$ cat src/rtl/ndma_cfg_sub.sv
// ndma_cfg_sub: OBI-style configuration slave for a simple DMA engine.
// Holds SRC/DST/LEN, launches the engine with a one-cycle start pulse and
// tracks BUSY/DONE with a level interrupt gated by IRQ_EN.
module ndma_cfg_sub #(
    parameter  int unsigned MaxTxSize = 256,
    localparam int unsigned LenBits   = $clog2(MaxTxSize) + 1
) (
    input  logic               clk_i,
    input  logic               rst_i,
    input  logic               cfg_req_i,
    input  logic               cfg_we_i,
    input  logic [31:0]        cfg_addr_i,
    input  logic [31:0]        cfg_wdata_i,
    output logic               cfg_gnt_o,
    output logic               cfg_rvalid_o,
    output logic [31:0]        cfg_rdata_o,
    output logic               cfg_err_o,
    output logic [31:0]        src_addr_o,
    output logic [31:0]        dst_addr_o,
    output logic [LenBits-1:0] len_o,
    output logic               start_o,
    input  logic               tx_done_i,
    output logic               irq_o
);

    localparam logic [7:0] OffSrc    = 8'h00;
    localparam logic [7:0] OffDst    = 8'h04;
    localparam logic [7:0] OffLen    = 8'h08;
    localparam logic [7:0] OffCtrl   = 8'h0C;
    localparam logic [7:0] OffStatus = 8'h10;

    typedef enum logic {
        S_IDLE,
        S_BUSY
    } state_e;

    state_e             state_q, state_d;
    logic [31:0]        src_q, src_d;
    logic [31:0]        dst_q, dst_d;
    logic [LenBits-1:0] len_q, len_d;
    logic               irq_en_q, irq_en_d;
    logic               done_q, done_d;
    logic               start_q, start_d;
    logic               rvalid_q, rvalid_d;
    logic               err_q, err_d;
    logic [31:0]        rdata_q, rdata_d;

    logic               busy;
    logic               start_req;  // accepted CTRL write with START=1
    logic               done_clr;   // STATUS write with DONE=1

    // Only the low byte of the address is decoded.
    logic unused_addr;
    assign unused_addr = ^cfg_addr_i[31:8];

    assign busy = (state_q == S_BUSY);

    // Register decode: writes, read data and error for the current request.
    // Misaligned offsets never match a label and fall into the error branch.
    always_comb begin
        src_d     = src_q;
        dst_d     = dst_q;
        len_d     = len_q;
        irq_en_d  = irq_en_q;
        rvalid_d  = cfg_req_i;
        rdata_d   = '0;
        err_d     = 1'b0;
        start_req = 1'b0;
        done_clr  = 1'b0;
        if (cfg_req_i) begin
            case (cfg_addr_i[7:0])
                OffSrc: begin
                    if (!cfg_we_i)  rdata_d = src_q;
                    else if (busy)  err_d   = 1'b1;
                    else            src_d   = cfg_wdata_i;
                end
                OffDst: begin
                    if (!cfg_we_i)  rdata_d = dst_q;
                    else if (busy)  err_d   = 1'b1;
                    else            dst_d   = cfg_wdata_i;
                end
                OffLen: begin
                    if (!cfg_we_i)
                        rdata_d = 32'(len_q);
                    else if (busy || (cfg_wdata_i > MaxTxSize))
                        err_d = 1'b1;
                    else
                        len_d = cfg_wdata_i[LenBits-1:0];
                end
                OffCtrl: begin
                    if (!cfg_we_i) begin
                        rdata_d = {30'd0, irq_en_q, 1'b0};
                    end else if (busy && cfg_wdata_i[0]) begin
                        // restart attempt while running: reject whole write
                        err_d = 1'b1;
                    end else begin
                        irq_en_d  = cfg_wdata_i[1];
                        start_req = cfg_wdata_i[0];
                    end
                end
                OffStatus: begin
                    if (!cfg_we_i) rdata_d  = {30'd0, done_q, busy};
                    else           done_clr = cfg_wdata_i[1];
                end
                default: err_d = 1'b1;
            endcase
        end
    end

    // Transfer FSM plus DONE bookkeeping; engine set of DONE beats W1C.
    always_comb begin
        state_d = state_q;
        start_d = 1'b0;
        done_d  = done_q;
        if (done_clr) done_d = 1'b0;
        case (state_q)
            S_IDLE: begin
                if (start_req) begin
                    if (len_q != '0) begin
                        state_d = S_BUSY;
                        start_d = 1'b1;
                        done_d  = 1'b0;
                    end else begin
                        // zero-length transfer completes immediately
                        done_d  = 1'b1;
                    end
                end
            end
            S_BUSY: begin
                if (tx_done_i) begin
                    state_d = S_IDLE;
                    done_d  = 1'b1;
                end
            end
            default: state_d = S_IDLE;
        endcase
    end

    // State registers with synchronous reset; reset drops any in-flight response.
    always_ff @(posedge clk_i) begin
        if (rst_i) begin
            state_q  <= S_IDLE;
            src_q    <= '0;
            dst_q    <= '0;
            len_q    <= '0;
            irq_en_q <= 1'b0;
            done_q   <= 1'b0;
            start_q  <= 1'b0;
            rvalid_q <= 1'b0;
            err_q    <= 1'b0;
            rdata_q  <= '0;
        end else begin
            state_q  <= state_d;
            src_q    <= src_d;
            dst_q    <= dst_d;
            len_q    <= len_d;
            irq_en_q <= irq_en_d;
            done_q   <= done_d;
            start_q  <= start_d;
            rvalid_q <= rvalid_d;
            err_q    <= err_d;
            rdata_q  <= rdata_d;
        end
    end

    assign cfg_gnt_o    = cfg_req_i;
    assign cfg_rvalid_o = rvalid_q;
    assign cfg_rdata_o  = rdata_q;
    assign cfg_err_o    = err_q;
    assign src_addr_o   = src_q;
    assign dst_addr_o   = dst_q;
    assign len_o        = len_q;
    assign start_o      = start_q;
    assign irq_o        = done_q & irq_en_q;

endmodule

$ cat config.mk
export PLATFORM = asap7
export DESIGN_NAME = ndma_cfg_sub
export DESIGN_NICKNAME = d
export VERILOG_FILES = /design/src/rtl/ndma_cfg_sub.sv
export SDC_FILE = /design/constraint.sdc
export NUM_CORES = 1
export LEC_CHECK = 0
export BUFFER_PORTS_ARGS = -buffer_cell BUFx2_ASAP7_75t_R
export CORE_MARGIN = 1.5
export CORE_UTILIZATION = 56
export CORNER = BC
export DETAILED_ROUTE_END_ITERATION = 12
export PLACE_DENSITY = 0.94
export SYNTH_ARGS = -nofsm -noshare
export SYNTH_HDL_FRONTEND = slang
export SYNTH_SLANG_ARGS = --single-unit
$ cat constraint.sdc
# times in ps, capacitances in fF
create_clock -name clk_i -period 370 [get_ports clk_i]
set_input_delay 55.5 -clock clk_i [delete_from_list [all_inputs] [get_ports clk_i]]
set_output_delay 55.5 -clock clk_i [all_outputs]
set_load 1 [all_outputs]
# After elaboration in Yosys (flattened, before gate mapping)
# Cells that the tools add are included.
# totals
ff_bits	111
latch_bits	0
ramBits	0
mem_bits_ro	0
inputBits	69
out_inout_bits	110
wordCells	60
n_memories	0
# classes
n_addsub	0
mul	0
div	0
n_lt_le_gt_ge	1
n_eq_ne	4
n_shift	0
n_mux	29
bitwise_logic	5
n_reduce_logical	11
# ops
operator	n
$pmux 32 s5	1
$mux 32	2
$gt 32x9->1 const B	1
$mux 1	20
$eq 8x4->1 const B	2
$reduce_and 4->1	4
$mux 9	1
$reduce_bool 9->1	1
$eq 8x3->1 const B	1
$eq 8x5->1 const B	1
$logic_not 8->1	1
$reduce_or 2->1	3
$mux 2	2
$not 1->1	4
$pmux 1 s2	2
$pmux 1 s4	1
$and 1x1->1	1
$logic_and 1x1->1	1
$logic_or 1x1->1	1

# Depth between registers and ports, before layout
# Gate-level depths: netlist of run 1.
# logic_depth
word_depth	7
ltp_mapped	8
mapped_depth_nobuf	5

# Worst setup path after synthesis of run 1
# No wires, ideal clock.
# synth_timing
kind	in2reg
startpoint	input port cfg_addr_i[5]
endpoint	register dst_q[3] (netlist: dst_addr_o[3])
setup_ps	15.2
arrival_ps	227.2
t_required_ps	354.8
setup_slack_ps	127.6
path_stages	7
path_buffers	2
cell_sequence	OR5x1 OR4x1 OR3x1 BUFx6f BUFx12f NAND2x1 OA211x2
# synth_via
elab_chain_cells	2
# synth_lines
element	line_no	text
start: declaration	12	input logic [31:0] cfg_addr_i,
$eq 8x3->1	71	case (cfg_addr_i[7:0])
$reduce_and 4->1 (no line)	--	
end signal: assignment	155	dst_q <= dst_d;
end: declaration	39	logic [31:0] dst_q, dst_d;
# Every way passes these cells.
# A chain may end at the register's enable or synchronous reset.

# Worst setup path after layout of run 1
# layout_timing
startpoint	input port cfg_addr_i[5]
endpoint	register dst_q[29] (netlist: dst_addr_o[29])
# The elaborated chain is that of the path after synthesis.

==> metrics.md, run 1 <==
| Metric | Value |
|---|---|
| # IOs | `179` |
| Core box area | `124 um2` |
| CTS root buf | `BUFx4` |
| Worst slack, placed | `75.9 ps` |
| # hold bufs at CTS | `0` |
| Placed cell count | `752` |
| CP cell instances | `BUFx2 -> OR5x1 -> OR4x1 -> OR3x2 -> BUFx3 -> NAND2x1 -> OA211x2` |
| Total Routed Length | `1660 um` |
| M2 wire length | `575 um` |
| CP max-delay cell | `OR3x2` |
| Mapped cell area | `71.1 um2` |
| Fin crit period | `240 ps` |
| Final ANT Viol Nets | `0` |
| # rows | `41` |
| Status | `finished clean` |
| Period utilization | `0.650` |
| Largest net degree at the start of global routing | `37` |
| CP arrival | `282 ps` |
| Share of cells above drive strength 1 | `0.439` |
| Post-synthesis cell type count | `24` |
| Area delta synth->final | `17.0%` |
| Via/cell ratio | `7.03` |
| Crit Path Category | `in -> reg` |
| Global route overflow | `0` |
| Crit path capture | `dst_addr_o[29]` |
| Slack of the critical path | `130 ps` |
| Buffers added on ports | `154` |
| Leakage power | `52.2 nW` |
| Die H | `14.3 um` |
| Syn nets | `615` |
| CP Launch Point | `cfg_addr_i[5]` |
| Final #Nets | `750` |
| Reg-to-reg critical path endpoint | `dst_addr_o[29]` |
| Max Clock Skew | `3.78 ps` |
| Residual DRC count | `0` |
| Setup TNS Final | `0 ps` |
| Fin cells | `768` |
| Reg2Reg Setup Slack | `149 ps` |
| CTS tree | `built` |
| Total power | `0.734 mW` |
| Slew margin rel. | `0.529` |
| Worst Setup End Kind | `flop` |
| Commonest cells after routing, fill and taps aside | `BUFx2, INVx1, DFFHQNx1` |
| PwrDens | `8830 nW/um2` |
| Hold Crit Class | `in -> reg` |
| First-pass GRT wire length | `2590 um` |
| Peak supply drop | `5.07 mV` |
| Commonest non-fill, non-tap cell in the layout | `BUFx2` |
| WL M3 | `808 um` |
| DR vias | `5,402` |
| DR iter-0 viols | `165` |
| Gates resized, CTS repair | `0` |
| ANT cells | `0` |
| Yosys reg bits | `111` |
| Area share of the largest cell type after synthesis | `0.455` |
| Least-Margin Pin Slew | `151 ps` |
| Hold Vio Cnt, Final | `0` |
| Final design area excluding fillers | `83.1 um2` |
| Full die area | `203 um2` |
| Number of max-cap violations | `0` |
| GP Congestion | `0.561` |
| Setup Buffers After CTS | `0` |
| Critical Path RT | `411 ps` |
| Seq/Total Area, Yosys | `0.455` |
| Post-synthesis instance total | `546` |
| Area contributors post-synth | `DFFHQNx1, OA211x2, NAND2x1, INVx1, OA22x2` |
| DPL Wire Length | `1230 um` |
| Max-slew violation count | `0` |
| R2R Path Start | `busy` |
| Syn Area/Cell | `0.130 um2` |
| Crit path max fanout | `24` |
| Placed cell areas | `81.4 um2` |
| FMAX | `4.16 GHz` |
| Max Buffers Root-to-Sink | `2` |
| Reg2reg path depth | `5` |
| Yosys warning count | `1` |
| Worst setup SP type | `primary input` |
| Finish-stage setup viols | `0` |
| Clock transition at the registers of the reported paths | `23 ps` |
| Cell taking the most area after synthesis | `DFFHQNx1` |
| RSZ-0062 raised after global routing | `no` |
| H-tree depth | `3` |
| Wire per inst | `2.16 um` |
| Sink Count | `111` |
| M4 wire len | `192 um` |
| Vias in the first global route | `4,992` |
| Starting Density | `0.572` |
| Clock Latency Late Sink | `50 ps` |
| Overall routing resource usage | `0.0968` |
| Die X | `14.3 um` |
| Drt pass-1 iters | `4` |
| Max incr delay on CP | `52 ps` |
| CTS buffer count | `9` |
## logic make-up (layout without fill, tap and decap cells)
kind of cell           count (synthesis)  in the layout  share of synthesized area
AOI/OAI and AO/OA                    119            119                      0.209
buffers and inverters                162            302                      0.135
DFF                                  111            111                      0.455
and+or+nand+nor                      154            154                      0.200
## synthesized netlist by cell type
| cell type | number |
|---|---|
| AND2x2 | 3 |
| AND3x1 | 2 |
| AND4x1 | 3 |
| AO21x1 | 3 |
| AO32x1 | 1 |
| AOI21x1 | 1 |
| BUFx12f | 6 |
| BUFx2 | 24 |
| BUFx3 | 7 |
| BUFx6f | 2 |
| DFFHQNx1 | 111 |
| INVx1 | 123 |
| NAND2x1 | 67 |
| NOR2x1 | 34 |
| NOR3x1 | 3 |
| OA211x2 | 67 |
| OA21x2 | 5 |
| OA222x2 | 8 |
| OA22x2 | 24 |
| OAI21x1 | 10 |
| OR2x2 | 13 |
| OR3x1 | 4 |
| OR4x1 | 18 |
| OR5x1 | 7 |
## routing by layer
layer,vias up,share of wire,GRT usage
M1,2057,-,-
M3,472,0.49,0.195
M6,0,0,0
M2,2769,0.35,0.209
M5,0,0.050,0.0386
M7,-,0,0
M4,104,0.12,0.0295
## stage by stage
step            util  hold slack (ps)
4_1_cts        0.669             18.9
6_report       0.669             20.3
2_1_floorplan      -             49.2
5_1_grt        0.669             17.4
3_5_place_dp   0.655             50.8
3_3_place_gp   0.655             50.2
## final cells by class
cell class	count	area, um2
multi-input combinational	273	29.1
clock buffer	13	1.46
timing repair buffer	163	12.1
tap	82	2.39
inverter	123	5.38
fill	616	41.2
clock inverter	3	0.292
sequential	111	32.4
## report_power, final
group	switching [mW]	leakage [nW]	internal, mW
Clock	0.153	1.36	0.0997
Combinational	0.0188	32.5	0.0129
Sequential	0.000465	18.3	0.449
Total	0.172	52.2	0.562
## sequential cells by signal (all words and copies together), names as in the netlist
| register | cells |
|---|---|
| start_o | 1 |
| busy | 1 |
| src_addr_o | 32 |
| cfg_err_o | 1 |
| dst_addr_o | 32 |
| done_q | 1 |
| len_o | 9 |
| cfg_rvalid_o | 1 |
| cfg_rdata_o | 32 |
| irq_en_q | 1 |
## worst max-delay path, delay by kind of cell
kind | cells | cell delay (ps)
AO/OA/AOI/OAI | 1 | 21
buffers and inverters | 2 | 48
AND/OR/NAND/NOR | 4 | 145
## worst min path at each step
stage / start / endpoint / cells past startpoint
6_report: cfg_req_i / cfg_rvalid_o / 2
5_1_grt: cfg_req_i / cfg_rvalid_o / 2
4_1_cts: cfg_req_i / cfg_rvalid_o / 2
3_5_place_dp: dst_addr_o[22] / cfg_rdata_o[22] / 2
3_3_place_gp: src_addr_o[30] / cfg_rdata_o[30] / 2
2_1_floorplan: src_addr_o[12] / cfg_rdata_o[12] / 2
Note: power is estimated with default switching activity, not from simulation.
==> run 2, diff against run 1 <==
--- a/config.mk
+++ b/config.mk
@@ -5,12 +5,13 @@
 export SDC_FILE = /design/constraint.sdc
 export NUM_CORES = 1
 export LEC_CHECK = 0
+export ABC_AREA = 1
 export BUFFER_PORTS_ARGS = -buffer_cell BUFx2_ASAP7_75t_R
 export CORE_MARGIN = 1.5
-export CORE_UTILIZATION = 56
+export CORE_UTILIZATION = 53
 export CORNER = BC
 export DETAILED_ROUTE_END_ITERATION = 12
-export PLACE_DENSITY = 0.94
+export PLACE_DENSITY = 0.89
 export SYNTH_ARGS = -nofsm -noshare
 export SYNTH_HDL_FRONTEND = slang
 export SYNTH_SLANG_ARGS = --single-unit
==> constraint.sdc (replaced) <==
# times in ps, capacitances in fF
create_clock -name clk_i -period 230 [get_ports clk_i]
set_input_delay 34.5 -clock clk_i [delete_from_list [all_inputs] [get_ports clk_i]]
set_output_delay 34.5 -clock clk_i [all_outputs]
set_load 1 [all_outputs]
==> metrics.md, run 2 <==
| Metric | Value |
|---|---|
| Final #Nets | `821 (+9.5%)` |
| Critical Path RT | `273 ps (-139 ps)` |
| Cell taking the most area after synthesis | `DFFHQNx1` |
| Syn nets | `679 (+10%)` |
| ANT cells | `0 (unchanged)` |
| PwrDens | `14,500 nW/um2 (+64%)` |
| Drt pass-1 iters | `4 (unchanged)` |
| Die X | `15.1 um (+5.5%)` |
| Hold Crit Class | `in -> reg` |
| Clock transition at the registers of the reported paths | `24 ps (about the same)` |
| Wire per inst | `2.05 um (-5.0%)` |
| Starting Density | `0.538 (-0.0331)` |
| Yosys warning count | `1 (unchanged)` |
| Worst setup SP type | `flop` |
| H-tree depth | `3 (unchanged)` |
| Storage element area | `32.4 um2 (unchanged)` |
| M3 Usage GRT | `0.187 (-0.00834)` |
| Area contributors post-synth | `DFFHQNx1, OA211x2, NAND2x1, INVx1, NOR2x1` |
| Crit path max fanout | `26 (+8.3%)` |
| Leakage power | `58.8 nW (+13%)` |
| Fill cells | `722 (+17%)` |
| Syn Area/Cell | `0.126 um2 (-3.0%)` |
| Most common cell in the netlist | `INVx1` |
| Period utilization | `0.860` |
| GP Congestion | `0.532 (-5.2%)` |
| CP max-delay cell | `DFFHQNx1` |
| CTS root buf | `BUFx4` |
| M2 usage | `0.189 (-0.0197)` |
| Least-Margin Pin Slew | `111 ps (-39.8 ps)` |
| Number of max-cap violations | `0 (unchanged)` |
| Max-slew violation count | `0 (unchanged)` |
| Area share of the largest cell type after synthesis | `0.420 (-0.0353)` |
| Core box area | `143 um2 (+15%)` |
| WHS | `3.47 ps (-16.9 ps)` |
| Fin crit period | `198 ps` |
| Multi-input gate area | `36.0 um2 (+24%)` |
| Global route overflow | `0 (unchanged)` |
| Hold Vio Cnt, Final | `0 (unchanged)` |
| Max incr delay on CP | `60 ps (+8 ps)` |
| Most used DFF post-synth | `DFFHQNx1` |
| Share of cells above drive strength 1 | `0.358 (-0.0808)` |
| Max Buffers Root-to-Sink | `2 (unchanged)` |
| Overall routing resource usage | `0.0931 (-0.00370)` |
| Finish-stage setup viols | `0 (unchanged)` |
| # IOs | `179 (unchanged)` |
| CTS buffer count | `9 (unchanged)` |
| DPL Wire Length | `1340 um (+9.1%)` |
| Vias in the first global route | `5,421 (+8.6%)` |
| # rows | `44 (+7.3%)` |
| CP cell instances | `AND3x1 -> NAND2x2 -> BUFx3 -> NAND2x1 -> OA211x2` |
| Worst Setup End Kind | `flop` |
| Slack of the critical path | `32.3 ps (-97.3 ps)` |
| Final Util | `0.642 (-0.0263)` |
| Total Routed Length | `1740 um (+4.5%)` |
| Commonest non-fill, non-tap cell in the layout | `BUFx2` |
| Global route hottest layer | `M2` |
| CTS tree | `built` |
| Setup Buffers After CTS | `0 (unchanged)` |
| Worst slack, placed | `25.8 ps (-50.1 ps)` |
| DR vias | `5,713 (+5.8%)` |
| Slew margin rel. | `0.653 (+0.124)` |
| Sink Count | `111 (unchanged)` |
| Peak supply drop | `4.76 mV (-6.1%)` |
| Clock Latency Late Sink | `51 ps (about the same)` |
| Buffers added on ports | `154 (unchanged)` |
| Full die area | `227 um2 (+11%)` |
| Mapped cell area | `77.0 um2 (+8.4%)` |
| Gates resized, CTS repair | `0 (unchanged)` |
| Grt M4 use | `0.0357 (+0.00621)` |
| Setup TNS Final | `0 ps (unchanged)` |
| Commonest cells after routing, fill and taps aside | `BUFx2, INVx1, DFFHQNx1` |
| Post-synthesis cell type count | `27 (+13%)` |
| Max Clock Skew | `3.69 ps (-0.0924 ps)` |
| # hold bufs at CTS | `0 (unchanged)` |
| RSZ-0062 raised after global routing | `no` |
| Final ANT Viol Nets | `0 (unchanged)` |
| Status | `finished clean` |
| FMAX | `5.06 GHz` |
| Post-synth ARST share | `0 (unchanged)` |
| Residual DRC count | `0 (unchanged)` |
| Die H | `15.1 um (+5.5%)` |
| Synth top cells by count | `INVx1, DFFHQNx1, NAND2x1` |
| First-pass GRT wire length | `2730 um (+5.4%)` |
| Largest net degree at the start of global routing | `67 (+81%)` |
| Yosys reg bits | `111 (unchanged)` |
| Area delta synth->final | `19.3%` |
| CP arrival | `240 ps (-41 ps)` |
| Seq/Total Area, Yosys | `0.420 (-0.0353)` |
| Crit Path Category | `reg -> reg` |
| DR iter-0 viols | `121 (-27%)` |
| Post-synthesis instance total | `610 (+12%)` |
| Via/cell ratio | `6.76 (-3.9%)` |
-- run 2: cell types whose count changed in the layout (fill, tap and decap cells not counted), sizes merged, moves of 13 or more --
cell | previous run | this run
NAND3 | 0 | 13
AOI21 | 1 | 25
NAND2 | 67 | 89
OA22 | 24 | 0
OR4 | 18 | 2
NOR2 | 34 | 61
AOI22 | 0 | 32
-- run 2: final timing paths --
kind / start / end / slack [ps] / cells after the start
min: rst_i / busy / 3 / 2
min reg2reg: dst_addr_o[15] / cfg_rdata_o[15] / 50 / 3
max: busy / dst_addr_o[12] / 32 / 5
max reg2reg: busy / dst_addr_o[12] / 32 / 5
-- run 2: final cells by class --
cell class / count / area share
clock buffers: 13 / 0.0246
well taps: 88 / 0.0279
clock inverters: 3 / 0.00317
repair buffers: 165 / 0.136
inverters: 132 / 0.0633
multi-input cells: 333 / 0.392
flip-flops and latches: 111 / 0.352
-- run 2: per-stage QoR --
| step | cell area, um2 | total power [mW] | instances |
|---|---|---|---|
| floorplan | 77.0 | 0.789 | 610 |
| global placement | 89.3 | 0.823 | 829 |
| finish | 91.9 | 1.33 | 845 |
| global route | 91.9 | 1.36 | 845 |
| detailed placement | 89.3 | 0.824 | 829 |
| CTS | 91.9 | 1.33 | 845 |
-- run 2: kinds of logic (layout without fill, tap and decap cells) --
kind of cell,count (synthesis),count (layout),synth area share
flops,111,111,0.420
simple gates,195,195,0.247
buf+inv,166,313,0.112
compound gates,138,138,0.221
-- run 2: power by group --
group / internal (mW) / leakage, nW / total [mW] / switching (mW)
combinational: 0.0252 / 38.2 / 0.0709 / 0.0457
clock: 0.279 / 2.28 / 0.537 / 0.258
sequential: 0.723 / 18.3 / 0.723 / 0.000602
-- run 2: routing by layer --
layer  up-vias  wire, um
M1        2228         -
M2        2954       585
M3         418       826
M4         113       198
M5           0       124
M6           0         0
M7           -         0
-- run 2: worst max-delay path, delay by kind of cell, from the launching register on --
kind            cells  cell delay [ps]
simple gates        3               63
buf+inv             1               26
compound gates      1               22
flops               1               60
==> run 3, diff against run 2 <==
--- a/config.mk
+++ b/config.mk
@@ -7,6 +7,7 @@
 export LEC_CHECK = 0
 export ABC_AREA = 1
 export BUFFER_PORTS_ARGS = -buffer_cell BUFx2_ASAP7_75t_R
+export CORE_ASPECT_RATIO = 1.2
 export CORE_MARGIN = 1.5
 export CORE_UTILIZATION = 53
 export CORNER = BC
==> metrics.md, run 3 (synthesized netlist as in run 2, its figures left out) <==
| Metric | Value |
|---|---|
| Period utilization | `0.859 (-0.00106)` |
| Multi-input gate area | `36.0 um2 (unchanged)` |
| Crit Path Category | `reg -> reg` |
| Max-slew violation count | `0 (unchanged)` |
| Share of cells above drive strength 1 | `0.358 (unchanged)` |
| Critical Path RT | `272 ps (about the same)` |
| CP max-delay cell | `DFFHQNx1` |
| CTS root buf | `BUFx4` |
| Setup TNS Final | `0 ps (unchanged)` |
| Hold Vio Cnt, Final | `0 (unchanged)` |
| Fill cells | `698 (-3.3%)` |
| Clock Latency Late Sink | `51 ps (about the same)` |
| First-pass GRT wire length | `2730 um (+0.11%)` |
| Overall routing resource usage | `0.0931 (about the same)` |
| Starting Density | `0.542 (+0.00376)` |
| Status | `finished clean` |
| CP cell instances | `AND3x1 -> NAND2x2 -> BUFx6f -> NAND2x1 -> OA211x2` |
| DPL Wire Length | `1350 um (+1.1%)` |
| # hold bufs at CTS | `0 (unchanged)` |
| Total power | `1.17 mW (-12%)` |
| Peak supply drop | `6.66 mV (+40%)` |
| # rows | `48 (+9.1%)` |
| Hold Crit Class | `in -> reg` |
| Via/cell ratio | `6.74 (-0.24%)` |
| Storage element area | `32.4 um2 (unchanged)` |
| Clock transition at the registers of the reported paths | `25 ps (about the same)` |
| Grt M4 use | `0.0338 (-0.00189)` |
| RSZ-0062 raised after global routing | `no` |
| Final design area excluding fillers | `91.1 um2 (-0.81%)` |
| Number of max-cap violations | `0 (unchanged)` |
| Vias in the first global route | `5,503 (+1.5%)` |
| Global route overflow | `0 (unchanged)` |
| DR iter-0 viols | `105 (-13%)` |
| Area delta synth->final | `18.3%` |
| Total Routed Length | `1760 um (+1.5%)` |
| Placed cell count | `838 (+1.1%)` |
| CTS buffer count | `9 (unchanged)` |
| Worst Setup End Kind | `flop` |
| Gates resized, CTS repair | `0 (unchanged)` |
| Sink Count | `111 (unchanged)` |
| FMAX | `5.06 GHz (+0.12%)` |
| Full die area | `227 um2 (+0.14%)` |
| Largest net degree at the start of global routing | `67 (unchanged)` |
| Global route hottest layer | `M3` |
| Fin cells | `853 (+0.95%)` |
| Buffers added on ports | `154 (unchanged)` |
| M2 usage | `0.187 (-0.00260)` |
| CP arrival | `239 ps (about the same)` |
| Commonest cells after routing, fill and taps aside | `BUFx2, INVx1, DFFHQNx1` |
| Placed cell areas | `89.7 um2 (+0.36%)` |
| GP Congestion | `0.550 (+3.4%)` |
| PwrDens | `12,800 nW/um2 (-12%)` |
| Die X | `14.0 um (-7.0%)` |
| Fin crit period | `197 ps (-0.244 ps)` |
| Final ANT Viol Nets | `0 (unchanged)` |
| Final #Nets | `822 (+0.12%)` |
| Max Clock Skew | `3.74 ps (+0.0466 ps)` |
| H-tree depth | `3 (unchanged)` |
| Least-Margin Pin Slew | `106 ps (-5.29 ps)` |
| Slew margin rel. | `0.670 (+0.0165)` |
| M3 Usage GRT | `0.188 (+0.00140)` |
| Setup Buffers After CTS | `0 (unchanged)` |
| Leakage power | `57.7 nW (-1.8%)` |
| Max incr delay on CP | `59 ps (about the same)` |
| CTS tree | `built` |
| Finish-stage setup viols | `0 (unchanged)` |
| Drt pass-1 iters | `2 (-2)` |
| ANT cells | `0 (unchanged)` |
| DR vias | `5,753 (+0.70%)` |
| Core box area | `142 um2 (-0.69%)` |
| Wire per inst | `2.06 um (+0.55%)` |
| Worst setup SP type | `flop` |
| Commonest non-fill, non-tap cell in the layout | `BUFx2` |
| # IOs | `179 (unchanged)` |
| Max Buffers Root-to-Sink | `2 (unchanged)` |
| Crit path max fanout | `40 (+54%)` |
| Die H | `16.2 um (+7.6%)` |
| Residual DRC count | `0 (unchanged)` |
==> run 3: cell count changes in the layout (fill, tap and decap cells not counted) <==
| cell | previous run | this run |
|---|---|---|
| BUFx2 | 154 | 156 |
| BUFx24 | 2 | 0 |
| INVx5 | 1 | 0 |
| BUFx12 | 2 | 0 |
| BUFx4f | 0 | 2 |
| BUFx3 | 5 | 6 |
==> run 3: final cells by class <==
type | count | share of cell area
flip-flops and latches | 111 | 0.355
multi-input cells | 333 | 0.395
well taps | 96 | 0.0307
inverters | 132 | 0.0638
clock buffers | 13 | 0.0142
repair buffers | 166 | 0.139
clock inverters | 2 | 0.00208
==> run 3: critical path, delay by kind of cell (launching register included) <==
family                 cells  cell delay (ps)
DFF                        1               59
buffers and inverters      1               19
AOI/OAI and AO/OA          1               22
and+or+nand+nor            3               64
==> run 3: metal layers <==
metal | routed length [um] | vias to the layer above
M7 | 0 | -
M6 | 0 | 0
M5 | 127 | 0
M4 | 187 | 108
M3 | 857 | 406
M2 | 589 | 3010
M1 | - | 2229
==> run 3: report_power, final <==
group | internal, mW | leakage (nW) | switching (mW)
clock network | 0.133 | 1.09 | 0.241
registers | 0.723 | 18.3 | 0.000614
logic | 0.0252 | 38.3 | 0.0452
total | 0.881 | 57.7 | 0.287
==> run 3: metrics by stage <==
step                 util  hold WS [ps]  setup slack (ps)
floorplan               -          30.8              52.9
global placement    0.631          50.3              30.9
detailed placement  0.631          51.2              28.8
CTS                 0.642          3.35              38.1
global route        0.642         0.883              30.8
finish              0.642          3.51              32.5
==> run 3: path summary, 6_finish.rpt <==
| kind | start | end | slack [ps] | cells after the start |
|---|---|---|---|---|
| max | busy | dst_addr_o[18] | 33 | 5 |
| min | cfg_wdata_i[10] | dst_addr_o[10] | 4 | 2 |
| max reg2reg | busy | dst_addr_o[18] | 33 | 5 |
| min reg2reg | len_o[3] | len_o[3] | 51 | 3 |
